Note: the PDK is modified. The flow below ran on IHP SG13G2 with a modified .lib file, in which the cells' delays, pin capacitances and power were randomly rescaled. The results are therefore not those of the original IHP SG13G2. The other PDK files (.lef, .gds, wire RC) are unchanged.

==> config.mk <==
export PLATFORM = ihp-sg13g2
export DESIGN_NAME = gpio_debounce
export DESIGN_NICKNAME = d
export VERILOG_FILES = /design/src/rtl/gpio_debounce.sv
export SDC_FILE = /design/constraint.sdc
export NUM_CORES = 2
export LEC_CHECK = 0
export BUFFER_PORTS_ARGS = -buffer_cell sg13g2_buf_2
export CORE_MARGIN = 30
export CORE_UTILIZATION = 62
export DETAILED_ROUTE_END_ITERATION = 16
export LIB_FILES = /design/modified/sg13g2_stdcell_typ_1p20V_25C.lib
export PLACE_DENSITY = 0.82
export SLEW_MARGIN = 40
export SYNTH_ARGS = -nofsm -noshare
export SYNTH_HDL_FRONTEND = slang
export SYNTH_SLANG_ARGS = --single-unit
export TNS_END_PERCENT = 20
==> constraint.sdc <==
create_clock -name clk -period 3.65 [get_ports clk]
set_input_delay 0.365 -clock clk [delete_from_list [all_inputs] [get_ports clk]]
set_output_delay 0.365 -clock clk [all_outputs]
set_load 0.05 [all_outputs]
==> src/rtl/gpio_debounce.sv <==
// Two-flop synchroniser, per-bit programmable debounce and edge pulses for the GPIO inputs.
// Define GPIO_DEB_IRQ_EN to build the sticky pending register and the irq output.
module gpio_debounce #(
    parameter int                GPIO_W    = 32,
    parameter int                DEB_CNT_W = 16,
    parameter logic [GPIO_W-1:0] RST_VAL   = '0
) (
    input  logic                 clk,
    input  logic                 rst,
    input  logic [GPIO_W-1:0]    gpio_pad,
    input  logic [DEB_CNT_W-1:0] cfg_deb_cycles,
    output logic [GPIO_W-1:0]    gpio_input,
    output logic [GPIO_W-1:0]    gpio_rise,
    output logic [GPIO_W-1:0]    gpio_fall,
    input  logic [GPIO_W-1:0]    irq_en,
    input  logic [GPIO_W-1:0]    irq_clr,
    output logic [GPIO_W-1:0]    irq_pend,
    output logic                 irq
);

    localparam logic [DEB_CNT_W:0]   ONE_X = (DEB_CNT_W+1)'(1);
    localparam logic [DEB_CNT_W-1:0] ONE   = DEB_CNT_W'(1);

    logic [GPIO_W-1:0]    sync_a;
    logic [GPIO_W-1:0]    sync_b;
    logic [GPIO_W-1:0]    stable;
    logic [GPIO_W-1:0]    rise_q;
    logic [GPIO_W-1:0]    fall_q;
    logic [GPIO_W-1:0]    cnt_hit;
    logic [DEB_CNT_W:0]   neff;
    logic [DEB_CNT_W-1:0] cnt [GPIO_W];

    // One extra bit keeps cnt+1 from wrapping when cfg is all ones.
    always_comb begin
        neff    = (cfg_deb_cycles == '0) ? ONE_X : {1'b0, cfg_deb_cycles};
        cnt_hit = '0;
        for (int i = 0; i < GPIO_W; i++) begin
            cnt_hit[i] = (({1'b0, cnt[i]} + ONE_X) >= neff);
        end
    end

    always_ff @(posedge clk or negedge rst) begin
        if (!rst) begin
            sync_a <= RST_VAL;
            sync_b <= RST_VAL;
        end else begin
            sync_a <= gpio_pad;
            sync_b <= sync_a;
        end
    end

    always_ff @(posedge clk or negedge rst) begin
        if (!rst) begin
            stable <= RST_VAL;
            rise_q <= '0;
            fall_q <= '0;
            for (int i = 0; i < GPIO_W; i++) begin
                cnt[i] <= '0;
            end
        end else begin
            for (int i = 0; i < GPIO_W; i++) begin
                if (sync_b[i] == stable[i]) begin
                    cnt[i]    <= '0;
                    rise_q[i] <= 1'b0;
                    fall_q[i] <= 1'b0;
                end else if (cnt_hit[i]) begin
                    stable[i] <= sync_b[i];
                    cnt[i]    <= '0;
                    rise_q[i] <= sync_b[i];
                    fall_q[i] <= ~sync_b[i];
                end else begin
                    cnt[i]    <= cnt[i] + ONE;
                    rise_q[i] <= 1'b0;
                    fall_q[i] <= 1'b0;
                end
            end
        end
    end

    assign gpio_input = stable;
    assign gpio_rise  = rise_q;
    assign gpio_fall  = fall_q;

`ifdef GPIO_DEB_IRQ_EN
    logic [GPIO_W-1:0] pend_q;

    // A new edge in the same cycle as a clear keeps the flag set.
    always_ff @(posedge clk or negedge rst) begin
        if (!rst) begin
            pend_q <= '0;
        end else begin
            pend_q <= (pend_q & ~irq_clr) | (irq_en & (rise_q | fall_q));
        end
    end

    assign irq_pend = pend_q;
    assign irq      = |pend_q;
`else
    logic unused_irq_inputs;
    assign unused_irq_inputs = ^{irq_en, irq_clr};
    assign irq_pend = '0;
    assign irq      = 1'b0;
`endif

endmodule

==> ihp-sg13g2_excerpts/config.mk <==
# Excerpt of ihp-sg13g2/config.mk
# A value set with ?= is a default, which the design's own settings replace.
export DONT_USE_CELLS += \
sg13g2_lgcp_1 \
sg13g2_sighold \
sg13g2_slgcp_1 \
sg13g2_dfrbp_2
export MIN_ROUTING_LAYER    ?= Metal2
export MAX_ROUTING_LAYER    ?= Metal5
==> ihp-sg13g2_excerpts/tech.lef <==
# Excerpt of ihp-sg13g2/lef/sg13g2_tech.lef
LAYER Metal1
  TYPE ROUTING ;
  DIRECTION HORIZONTAL ;
  PITCH 0.42 ;
  WIDTH 0.16 ;
END Metal1
LAYER Metal2
  TYPE ROUTING ;
  DIRECTION VERTICAL ;
  PITCH 0.48 ;
  WIDTH 0.20 ;
END Metal2
LAYER Metal3
  TYPE ROUTING ;
  DIRECTION HORIZONTAL ;
  PITCH 0.42 ;
  WIDTH 0.20 ;
END Metal3
LAYER Metal4
  TYPE ROUTING ;
  DIRECTION VERTICAL ;
  PITCH 0.48 ;
  WIDTH 0.20 ;
END Metal4
LAYER Metal5
  TYPE ROUTING ;
  DIRECTION HORIZONTAL ;
  PITCH 0.42 ;
  WIDTH 0.20 ;
END Metal5
# Excerpt of ihp-sg13g2/lef/sg13g2_stdcell.lef
SITE CoreSite
  CLASS CORE ;
  SIZE 0.48 BY 3.78 ;
END CoreSite
==> ihp-sg13g2_excerpts/setRC.tcl <==
# Excerpt of ihp-sg13g2/setRC.tcl
# Resistance in kohm and capacitance in pF, per um of wire. Final timing uses extracted values instead.
set_layer_rc -layer Metal2 -resistance 2.53519E-03 -capacitance 1.69121E-04
set_layer_rc -layer Metal3 -resistance 1.54329E-03 -capacitance 1.82832E-04
set_layer_rc -layer Metal4 -resistance 6.31424E-04 -capacitance 1.66454E-04
set_layer_rc -layer Metal5 -resistance 6.84051E-04 -capacitance 8.57431E-05
set_wire_rc -signal -resistance 2.07259E-03 -capacitance 1.73072E-04
set_wire_rc -clock -resistance 2.48603E-03 -capacitance 1.44812E-04
==> ihp-sg13g2_excerpts/modified/cells.lib <==
/* modified .lib (not the original values) */
/* Excerpt of the modified library that the flow read. Cells: for some kinds of gate, the type with
   the most total area after synthesis. It also covers part of the worst setup path after layout.
   Some of that path's arcs have their delay table, with only the index points near the path's slews
   and loads. Where several tables fit an arc's edges, the slowest sets its delay; tables that set
   no delay on this path are left out. The other tables are samples, cut to their first index
   points. Everything else is left out. */
/* /design/modified/sg13g2_stdcell_typ_1p20V_25C.lib (modified) */
library (sg13g2_stdcell_typ_1p20V_25C) {
  delay_model : table_lookup;
  capacitive_load_unit (1,pf);
  leakage_power_unit : "1pW";
  time_unit : "1ns";
  voltage_unit : "1V";
  input_threshold_pct_fall : 50;
  input_threshold_pct_rise : 50;
  nom_voltage : 1.2;
  output_threshold_pct_fall : 50;
  output_threshold_pct_rise : 50;
  slew_lower_threshold_pct_fall : 20;
  slew_lower_threshold_pct_rise : 20;
  slew_upper_threshold_pct_fall : 80;
  slew_upper_threshold_pct_rise : 80;
  power_lut_template (POWER_7x7ds1) {
    variable_1 : input_transition_time;
    variable_2 : total_output_net_capacitance;
  }
  lu_table_template (TIMING_DELAY_7x7ds1) {
    variable_1 : input_net_transition;
    variable_2 : total_output_net_capacitance;
  }
  power_lut_template (passive_POWER_7x1ds1) {
    variable_1 : input_transition_time;
  }
  cell (sg13g2_a21o_1) {
    area : 12.7008;
    pin (X) {
      direction : "output";
      function : "((A1*A2)+B1)";
      timing () {
        related_pin : "A1";
        timing_sense : positive_unate;
        timing_type : combinational;
        when : "!B1";
        cell_rise (TIMING_DELAY_7x7ds1) {
          index_1 ("0.0966, 0.174");
          index_2 ("0.001, 0.0234");
          values ( \
            "0.106145, 0.170588", \
            "0.129281, 0.194745" \
          );
        }
      }
    }
    pin (A1) {
      direction : "input";
      capacitance : 0.00279911;
    }
    pin (A2) {
      direction : "input";
      capacitance : 0.00289156;
    }
    pin (B1) {
      direction : "input";
      capacitance : 0.00271058;
    }
  }
  cell (sg13g2_a21oi_1) {
    area : 9.072;
    cell_leakage_power : 137.372;
    pin (Y) {
      direction : "output";
      function : "!((A1*A2)+B1)";
    }
    pin (A1) {
      direction : "input";
      capacitance : 0.00310434;
    }
    pin (A2) {
      direction : "input";
      capacitance : 0.00314097;
    }
    pin (B1) {
      direction : "input";
      capacitance : 0.00296464;
    }
  }
  cell (sg13g2_and4_1) {
    area : 14.5152;
    cell_leakage_power : 164.062;
    pin (X) {
      direction : "output";
      function : "(A*B*C*D)";
      timing () {
        related_pin : "B";
        timing_sense : positive_unate;
        timing_type : combinational;
        cell_rise (TIMING_DELAY_7x7ds1) {
          index_1 ("0.174, 0.3294, 0.6408");
          index_2 ("0.0234, 0.039, 0.0648, 0.108");
          values ( \
            "0.395625, 0.463603, 0.572008, 0.750969", \
            "0.454447, 0.522948, 0.631954, 0.81157", \
            "0.543403, 0.612557, 0.721354, 0.90034" \
          );
        }
      }
    }
    pin (A) {
      direction : "input";
      capacitance : 0.00187212;
    }
    pin (B) {
      direction : "input";
      capacitance : 0.00197167;
    }
    pin (C) {
      direction : "input";
      capacitance : 0.00196804;
    }
    pin (D) {
      direction : "input";
      capacitance : 0.00197433;
    }
  }
  cell (sg13g2_buf_1) {
    area : 7.2576;
    cell_leakage_power : 170.991;
    pin (X) {
      direction : "output";
      function : "A";
      timing () {
        related_pin : "A";
        timing_sense : positive_unate;
        timing_type : combinational;
        cell_rise (TIMING_DELAY_7x7ds1) {
          index_1 ("0.0186, 0.0966, 0.174, 0.3294, 0.6408, 1.263");
          index_2 ("0.0234, 0.039");
          values ( \
            "0.159135, 0.21927", \
            "0.205935, 0.266167", \
            "0.235675, 0.295793", \
            "0.279732, 0.339737", \
            "0.343631, 0.403121", \
            "0.434937, 0.49432" \
          );
        }
      }
    }
    pin (A) {
      direction : "input";
      capacitance : 0.00185598;
    }
  }
  cell (sg13g2_dfrbpq_1) {
    area : 48.9888;
    cell_leakage_power : 520.726;
    pin (Q) {
      direction : "output";
      function : "IQ";
      timing () {
        related_pin : "CLK";
        timing_sense : non_unate;
        timing_type : rising_edge;
        cell_rise (TIMING_DELAY_7x7ds1) {
          index_1 ("0.0186, 0.0966, 0.174");
          index_2 ("0.001, 0.0234");
          values ( \
            "0.126613, 0.17946", \
            "0.157045, 0.210359", \
            "0.177837, 0.231053" \
          );
        }
      }
    }
    pin (CLK) {
      direction : "input";
      capacitance : 0.00232653;
      internal_power () {
        rise_power (passive_POWER_7x1ds1) {
          index_1 ("0.0186, 0.0966");
          values ( \
            "0.0208785, 0.0201483" \
          );
        }
      }
    }
    pin (D) {
      direction : "input";
      capacitance : 0.00119248;
    }
    pin (RESET_B) {
      direction : "input";
      capacitance : 0.00427279;
    }
    ff (IQ,IQN) {
      clear : "RESET_B'";
      clocked_on : "CLK";
      next_state : "D";
    }
  }
  cell (sg13g2_inv_1) {
    area : 5.4432;
    cell_leakage_power : 71.1936;
    pin (Y) {
      direction : "output";
      function : "!(A)";
      timing () {
        related_pin : "A";
        timing_sense : negative_unate;
        timing_type : combinational;
        cell_rise (TIMING_DELAY_7x7ds1) {
          index_1 ("0.0186, 0.0966");
          index_2 ("0.001, 0.0234, 0.039");
          values ( \
            "0.0172743, 0.0713134, 0.107635", \
            "0.0334601, 0.106998, 0.144767" \
          );
        }
      }
    }
    pin (A) {
      direction : "input";
      capacitance : 0.00263805;
    }
  }
  cell (sg13g2_mux2_1) {
    area : 18.144;
    cell_leakage_power : 384.289;
    pin (X) {
      direction : "output";
      function : "(!S*A0)+(S*A1)";
      timing () {
        related_pin : "S";
        timing_sense : negative_unate;
        timing_type : combinational;
        when : "(A0 * !A1)";
        cell_fall (TIMING_DELAY_7x7ds1) {
          index_1 ("0.174, 0.3294");
          index_2 ("0.001, 0.0234");
          values ( \
            "0.199064, 0.266928", \
            "0.230495, 0.298456" \
          );
        }
      }
    }
    pin (A0) {
      direction : "input";
      capacitance : 0.00322544;
    }
    pin (A1) {
      direction : "input";
      capacitance : 0.00334615;
    }
    pin (S) {
      direction : "input";
      capacitance : 0.00585836;
    }
  }
  cell (sg13g2_nand2_1) {
    area : 7.2576;
    cell_leakage_power : 124.306;
    pin (Y) {
      direction : "output";
      function : "!(A*B)";
    }
    pin (A) {
      direction : "input";
      capacitance : 0.00256848;
    }
    pin (B) {
      direction : "input";
      capacitance : 0.00265053;
    }
  }
  cell (sg13g2_nand4_1) {
    area : 10.8864;
    pin (Y) {
      direction : "output";
      function : "!(A*B*C*D)";
      timing () {
        related_pin : "B";
        timing_sense : negative_unate;
        timing_type : combinational;
        cell_fall (TIMING_DELAY_7x7ds1) {
          index_1 ("0.0186, 0.0966, 0.174, 0.3294");
          index_2 ("0.001, 0.0234");
          values ( \
            "0.0740721, 0.259166", \
            "0.100989, 0.292474", \
            "0.120157, 0.324059", \
            "0.147855, 0.381501" \
          );
        }
      }
    }
    pin (A) {
      direction : "input";
      capacitance : 0.00255522;
    }
    pin (B) {
      direction : "input";
      capacitance : 0.0026792;
    }
    pin (C) {
      direction : "input";
      capacitance : 0.00269587;
    }
    pin (D) {
      direction : "input";
      capacitance : 0.00266941;
    }
  }
  cell (sg13g2_nor2_1) {
    area : 7.2576;
    cell_leakage_power : 71.3142;
    pin (Y) {
      direction : "output";
      function : "!(A+B)";
      timing () {
        related_pin : "A";
        timing_sense : negative_unate;
        timing_type : combinational;
        cell_rise (TIMING_DELAY_7x7ds1) {
          index_1 ("0.0186, 0.0966");
          index_2 ("0.001, 0.0234, 0.039");
          values ( \
            "0.0335583, 0.138334, 0.210157", \
            "0.0524885, 0.163232, 0.235297" \
          );
        }
      }
      internal_power () {
        related_pin : "B";
        rise_power (POWER_7x7ds1) {
          index_1 ("0.0186, 0.0966");
          index_2 ("0.001, 0.0234");
          values ( \
            "0.00249055, 0.00295639", \
            "0.00239755, 0.00267397" \
          );
        }
      }
    }
    pin (A) {
      direction : "input";
      capacitance : 0.0031319;
    }
    pin (B) {
      direction : "input";
      capacitance : 0.00300663;
    }
  }
  cell (sg13g2_o21ai_1) {
    area : 9.072;
    cell_leakage_power : 193.759;
    pin (Y) {
      direction : "output";
      function : "!((A1+A2)*B1)";
      timing () {
        related_pin : "A1";
        timing_sense : negative_unate;
        timing_type : combinational;
        cell_rise (TIMING_DELAY_7x7ds1) {
          index_1 ("0.0186, 0.0966, 0.174");
          index_2 ("0.001, 0.0234, 0.039, 0.0648");
          values ( \
            "0.0721888, 0.241517, 0.357463, 0.548659", \
            "0.102976, 0.276515, 0.392766, 0.584232", \
            "0.122995, 0.306466, 0.423143, 0.614836" \
          );
        }
      }
    }
    pin (A1) {
      direction : "input";
      capacitance : 0.00337155;
    }
    pin (A2) {
      direction : "input";
      capacitance : 0.0033406;
    }
    pin (B1) {
      direction : "input";
      capacitance : 0.00320963;
    }
  }
  cell (sg13g2_or2_1) {
    area : 9.072;
    cell_leakage_power : 87.3202;
    pin (X) {
      direction : "output";
      function : "(A+B)";
      timing () {
        related_pin : "A";
        timing_sense : positive_unate;
        timing_type : combinational;
        cell_rise (TIMING_DELAY_7x7ds1) {
          index_1 ("0.0186, 0.0966, 0.174");
          index_2 ("0.001, 0.0234");
          values ( \
            "0.074404, 0.16149", \
            "0.12346, 0.211237", \
            "0.155096, 0.24402" \
          );
        }
      }
    }
    pin (A) {
      direction : "input";
      capacitance : 0.00293781;
    }
    pin (B) {
      direction : "input";
      capacitance : 0.00273357;
    }
  }
  cell (sg13g2_tielo) {
    area : 7.2576;
    cell_leakage_power : 86.1935;
    pin (L_LO) {
      direction : "output";
      function : "0";
    }
  }
  cell (sg13g2_xnor2_1) {
    area : 14.5152;
    cell_leakage_power : 239.563;
    pin (Y) {
      direction : "output";
      function : "!(A^B)";
      timing () {
        related_pin : "A";
        timing_sense : non_unate;
        timing_type : combinational;
        cell_rise (TIMING_DELAY_7x7ds1) {
          index_1 ("0.0186, 0.0966, 0.174");
          index_2 ("0.001, 0.0234, 0.039");
          values ( \
            "0.0587478, 0.201328, 0.298455", \
            "0.0884928, 0.23607, 0.333589", \
            "0.106971, 0.266076, 0.364438" \
          );
        }
      }
      internal_power () {
        related_pin : "B";
        rise_power (POWER_7x7ds1) {
          index_1 ("0.0186, 0.0966, 0.174");
          index_2 ("0.001, 0.0234, 0.039");
          values ( \
            "0.00867058, 0.00863454, 0.00843783", \
            "0.00830304, 0.00847488, 0.00843312", \
            "0.00830912, 0.00849008, 0.00843014" \
          );
        }
      }
    }
    pin (A) {
      direction : "input";
      capacitance : 0.0053407;
    }
    pin (B) {
      direction : "input";
      capacitance : 0.00483389;
    }
  }
}
# results with the modified .lib
* Use of the excerpt's cells after synthesis
** Cells by type
- dfrbpq_1 :: count 672, area of all instances 32920.5 sq um
- nor2_1 :: count 588, area of all instances 4267.5 sq um
- xnor2_1 :: count 289, area of all instances 4194.9 sq um
- buf_1 :: count 480, area of all instances 3483.6 sq um
- o21ai_1 :: count 367, area of all instances 3329.4 sq um
- nand2_1 :: count 363, area of all instances 2634.5 sq um
- a21oi_1 :: count 285, area of all instances 2585.5 sq um
- nand4_1 :: count 150, area of all instances 1633.0 sq um
- inv_1 :: count 277, area of all instances 1507.8 sq um
- and4_1 :: count 91, area of all instances 1320.9 sq um
- a21o_1 :: count 80, area of all instances 1016.1 sq um
- or2_1 :: count 85, area of all instances 771.1 sq um
- mux2_1 :: count 41, area of all instances 743.9 sq um
- tielo :: count 1, area of all instances 7.3 sq um
- types not in the excerpt (25) :: count 1950, area of all instances 21852.3 sq um
- total :: count 5719, area of all instances 82268.1 sq um

* Slew, load and delay along the final worst setup path
With extracted wires. A load is pins plus wire; the timer also models wire resistance, so a delay can differ from the table's value at that load.
** Start of the path
- Path type :: reg-to-reg
- Clock arrival at the launching flip-flop :: 0.4768 ns
** Arc by arc
- dfrbpq_1 :: pins CLK->Q, edge in and out rise->rise, input wire delay 0.0000 ns, input slew 0.0340 ns, fanout 2, output load 0.0097 pF, arc delay 0.1532 ns, arrival at the output 0.6299 ns
- buf_1 :: pins A->X, edge in and out rise->rise, input wire delay 0.0001 ns, input slew 0.0397 ns, fanout 8, output load 0.0344 pF, arc delay 0.2138 ns, arrival at the output 0.8439 ns
- and4_1 :: pins B->X, edge in and out rise->rise, input wire delay 0.0002 ns, input slew 0.2009 ns, fanout 8, output load 0.0396 pF, arc delay 0.4760 ns, arrival at the output 1.3201 ns
- and4_1 :: pins C->X, edge in and out rise->rise, input wire delay 0.0008 ns, input slew 0.2617 ns, fanout 5, output load 0.0264 pF, arc delay 0.4467 ns, arrival at the output 1.7676 ns
- mux2_1 :: pins S->X, edge in and out rise->fall, input wire delay 0.0002 ns, input slew 0.1884 ns, fanout 1, output load 0.0048 pF, arc delay 0.2136 ns, arrival at the output 1.9814 ns
- o21ai_1 :: pins A1->Y, edge in and out fall->rise, input wire delay 0.0000 ns, input slew 0.0410 ns, fanout 1, output load 0.0110 pF, arc delay 0.1571 ns, arrival at the output 2.1385 ns
- nand4_1 :: pins B->Y, edge in and out rise->fall, input wire delay 0.0002 ns, input slew 0.1574 ns, fanout 1, output load 0.0064 pF, arc delay 0.1642 ns, arrival at the output 2.3028 ns
- a22oi_1 :: pins A2->Y, edge in and out fall->rise, input wire delay 0.0001 ns, input slew 0.1250 ns, fanout 2, output load 0.0107 pF, arc delay 0.1438 ns, arrival at the output 2.4467 ns
- a21o_1 :: pins A1->X, edge in and out rise->rise, input wire delay 0.0001 ns, input slew 0.1238 ns, fanout 1, output load 0.0049 pF, arc delay 0.1255 ns, arrival at the output 2.5723 ns
- a221oi_1 :: pins B2->Y, edge in and out rise->fall, input wire delay 0.0000 ns, input slew 0.0335 ns, fanout 2, output load 0.0082 pF, arc delay 0.0788 ns, arrival at the output 2.6512 ns
- o21ai_1 :: pins A1->Y, edge in and out fall->rise, input wire delay 0.0001 ns, input slew 0.1279 ns, fanout 7, output load 0.0397 pF, arc delay 0.4098 ns, arrival at the output 3.0611 ns
- buf_1 :: pins A->X, edge in and out rise->rise, input wire delay 0.0014 ns, input slew 0.4445 ns, fanout 6, output load 0.0277 pF, arc delay 0.3196 ns, arrival at the output 3.3821 ns
- a21oi_1 :: pins B1->Y, edge in and out rise->fall, input wire delay 0.0004 ns, input slew 0.1677 ns, fanout 1, output load 0.0039 pF, arc delay 0.0614 ns, arrival at the output 3.4439 ns
** At the end point
- Arrival :: 3.4440 ns
- Required time :: 4.0283 ns
- Slack :: 0.5844 ns

# results with the modified .lib
==> metrics.md <==
| Metric | Value |
|---|---|
| Leak | 4850 nW |
| Post-route setup slack | around 580 ps |
| GP Congestion | 0.511 |
| Buffers added on ports | around 150 |
| Core Area | 132,000 µm² |
| Placed instance area | 79,100 µm² |
| Top sig layer | Metal5 |
| Root Buffer | buf_16 |
| Maximum vdd drop | 8.37 mV |
| WL Metal4 | 11.4 mm |
| Total global routing overflow | 0 |
| Commonest non-fill, non-tap cells in the layout | 672 x dfrbpq_1, 588 x nor2_1, 463 x buf_1 |
| Distinct cells, synth | 39 |
| Syn Std Cell Area | slightly above 80,000 µm² |
| Synthesis-stage register bit count | 672 |
| Wire per inst | 28.6 µm |
| Fin cells | about 5,600 |
| Worst Setup Path Type | register to register |
| Initial antenna violation count | 1 |
| Die height | 424 µm |
| Setup WS pre-CTS | 274 ps |
| N_taps | 0 |
| Worst slew pin tran | 556 ps |
| Synthesized area per cell | approximately 14 µm² |
| Crit end category | register |
| Min-Delay Path Class | register to register |
| First-pass GRT wire length | ~250 mm |
| WP data arrival | 3440 ps |
| Io pins | 243 |
| Period minus WS final | 3070 ps |
| Max-fanout violation count | 1 |
| Row cnt | 96 |
| Final Cycle Share | 84.0% |
| CTS tree | built |
| Routed WL | 162 mm |
| Failing checks | max-fanout violations |
| Unrepaired setup endpoints after global routing | no |
| Initial Util | a little over 60% |
| Clock slew at reported path FFs | roughly 30 ps |
| Post-route ant nets | 0 |
| Nets | 5,753 |
| Final setup fails | 0 |
| Vias per Instance | 6.89 |
| Metal2 WL | 81.9 mm |
| Data required, critical path | 4030 ps |
| Detailed Route Iter0 Violations | 2,696 |
| Vias after detailed routing | 38,900 |
| Final Hold Viols | 0 |
| Max-cap viol count | 0 |
| First drt pass iteration count | 8 |
| Status | finished, violations left |
| Total clock sinks | 672 |
| Crit path max fanout | 8 |
| Final-report max-slew violation count | 0 |
| Clk Latency, worst-skew pair | between 400 and 500 ps |
| Full die area | 180,000 µm² |
| Max-slew headroom | 77.8% |
| Vias in the first global route | 37,200 |
| Mapped Cells | approximately 5,700 |
| GRT Total Usage | 11.4% |
| Achievable frequency | 326 MHz |
| Cts bufs inserted | 101 |
| Largest net degree at the start of global routing | 17 |
| Synthesis Warnings | 1 |
| Placed cells | between 5,000 and 6,000 |
| Post-CTS Resized | 0 |
| Setup TNS | 0 ps |
| Most common cell after layout, fill and taps aside | dfrbpq_1 |
| Pwr dens | 356 nW/µm² |
| Post-DP HPWL | about 120 mm |
| Die Width | between 400 and 500 µm |
| N_diodes | 0 |
| Area growth, synth to finish | 2.98% |
| CTS HTree Levels | 4 |
| Sequential share of the synthesized area | 40.0% |
| Startpoint Class | register |
| Ratio of cells with drive above 1 in the final layout | under 10% |
| Final Cell Area | roughly 85,000 µm² |
| Metal3 WL | between 60 and 70 mm |
| Clock skew | 10.4 ps |
| DRC Markers | 0 |
| CTS max path bufs | 3 |
[state kept, by name, summed over array words and instances, names as in the netlist]
signal      cells
cnt           512
sync_b         32
gpio_rise      32
gpio_input     32
gpio_fall      32
sync_a         32
[Yosys cell counts (all sizes together)]
| cell | instances | area [µm²] |
|---|---|---|
| a221oi | 130 | 1890 |
| tielo | 1 | 7.26 |
| nor2 | 599 | 4390 |
| nand4 | 150 | 1630 |
| a21o | 80 | 1020 |
| a22oi | 154 | 1670 |
| buf | 875 | 8280 |
| nor2b | 120 | 1090 |
| xnor2 | 289 | 4190 |
| xor2 | 174 | 2530 |
| and2 | 138 | 1250 |
| o21ai | 367 | 3330 |
| dfrbpq | 672 | 32900 |
| nor3 | 180 | 1680 |
| nand3b | 23 | 292 |
| and4 | 91 | 1320 |
| mux2 | 41 | 744 |
| or4 | 19 | 276 |
| a21oi | 288 | 2630 |
| or2 | 85 | 771 |
| and3 | 65 | 826 |
| nand3 | 234 | 2120 |
| nand2 | 364 | 2650 |
| nor4 | 151 | 1810 |
| nand2b | 129 | 1170 |
| or3 | 21 | 269 |
| inv | 279 | 1520 |
[critical path, cell delays in order, from the launching register on]
cell and delay (ps):
dfrbpq_1 150, buf_1 210, and4_1 480, and4_1 450, mux2_1 210, o21ai_1 160
nand4_1 160, a22oi_1 140, a21o_1 130, a221oi_1 80, o21ai_1 410, buf_1 320
a21oi_1 60
[area by class of cell]
| type | count | area (µm²) |
|---|---|---|
| fill | 6540 | 47300 |
| multi-input combinational | 3892 | 39500 |
| sequential | 672 | 32900 |
| timing repair buffer | 660 | 5380 |
| clock buffer | 113 | 5130 |
| inverter | 279 | 1520 |
| tie | 33 | 240 |
[repair_timing]
item	CTS	global route
hold buffers	32	0
endpoints found under the hold margin	32	0
setup buffers	0	0
[metal layers]
layer,GRT usage (%),up-vias
Metal1,-,19500
Metal2,28.7,17700
Metal3,17.4,1649
Metal4,0.725,29
Metal5,0.00379,-
[power by group]
| group | internal (mW) | switching [mW] |
|---|---|---|
| Sequential | 19.0 | 0.104 |
| Combinational | 0.451 | 0.660 |
| Clock | 7.92 | 2.00 |
| Total | 27.4 | 2.76 |
[cell families after synthesis]
| family | Yosys count | synth area share (%) |
|---|---|---|
| AO/OA/AOI/OAI | 1019 | 12.8 |
| XOR/XNOR | 463 | 8.17 |
| buffers and inverters | 1154 | 11.9 |
| flip-flops | 672 | 40.0 |
| multiplexers | 41 | 0.904 |
| other | 1 | 0.00882 |
| AND/OR/NAND/NOR | 2369 | 26.2 |
[per-stage QoR]
step | utilization (%) | hold WS [ps] | power [mW]
floorplan | - | 147 | 20.2
global placement | 59.9 | 148 | 20.3
detailed placement | 59.9 | 148 | 20.4
CTS | 64.2 | 146 | 30.2
global route | 64.2 | 154 | 30.5
finish | 64.2 | 155 | 30.2
[final timing paths]
kind | depth (start not counted) | to | slack, ps | start
max in group asynchronous | 5 | cnt[222] | 2050 | rst
max reg2reg | 12 | cnt[69] | 580 | cnt[65]
min | 0 | sync_b[15] | 150 | sync_a[15]
max | 12 | cnt[69] | 580 | cnt[65]
min reg2reg | 0 | sync_b[15] | 150 | sync_a[15]
min in group asynchronous | 2 | gpio_rise[12] | 540 | rst
Note: power is estimated with default switching activity, not from simulation.
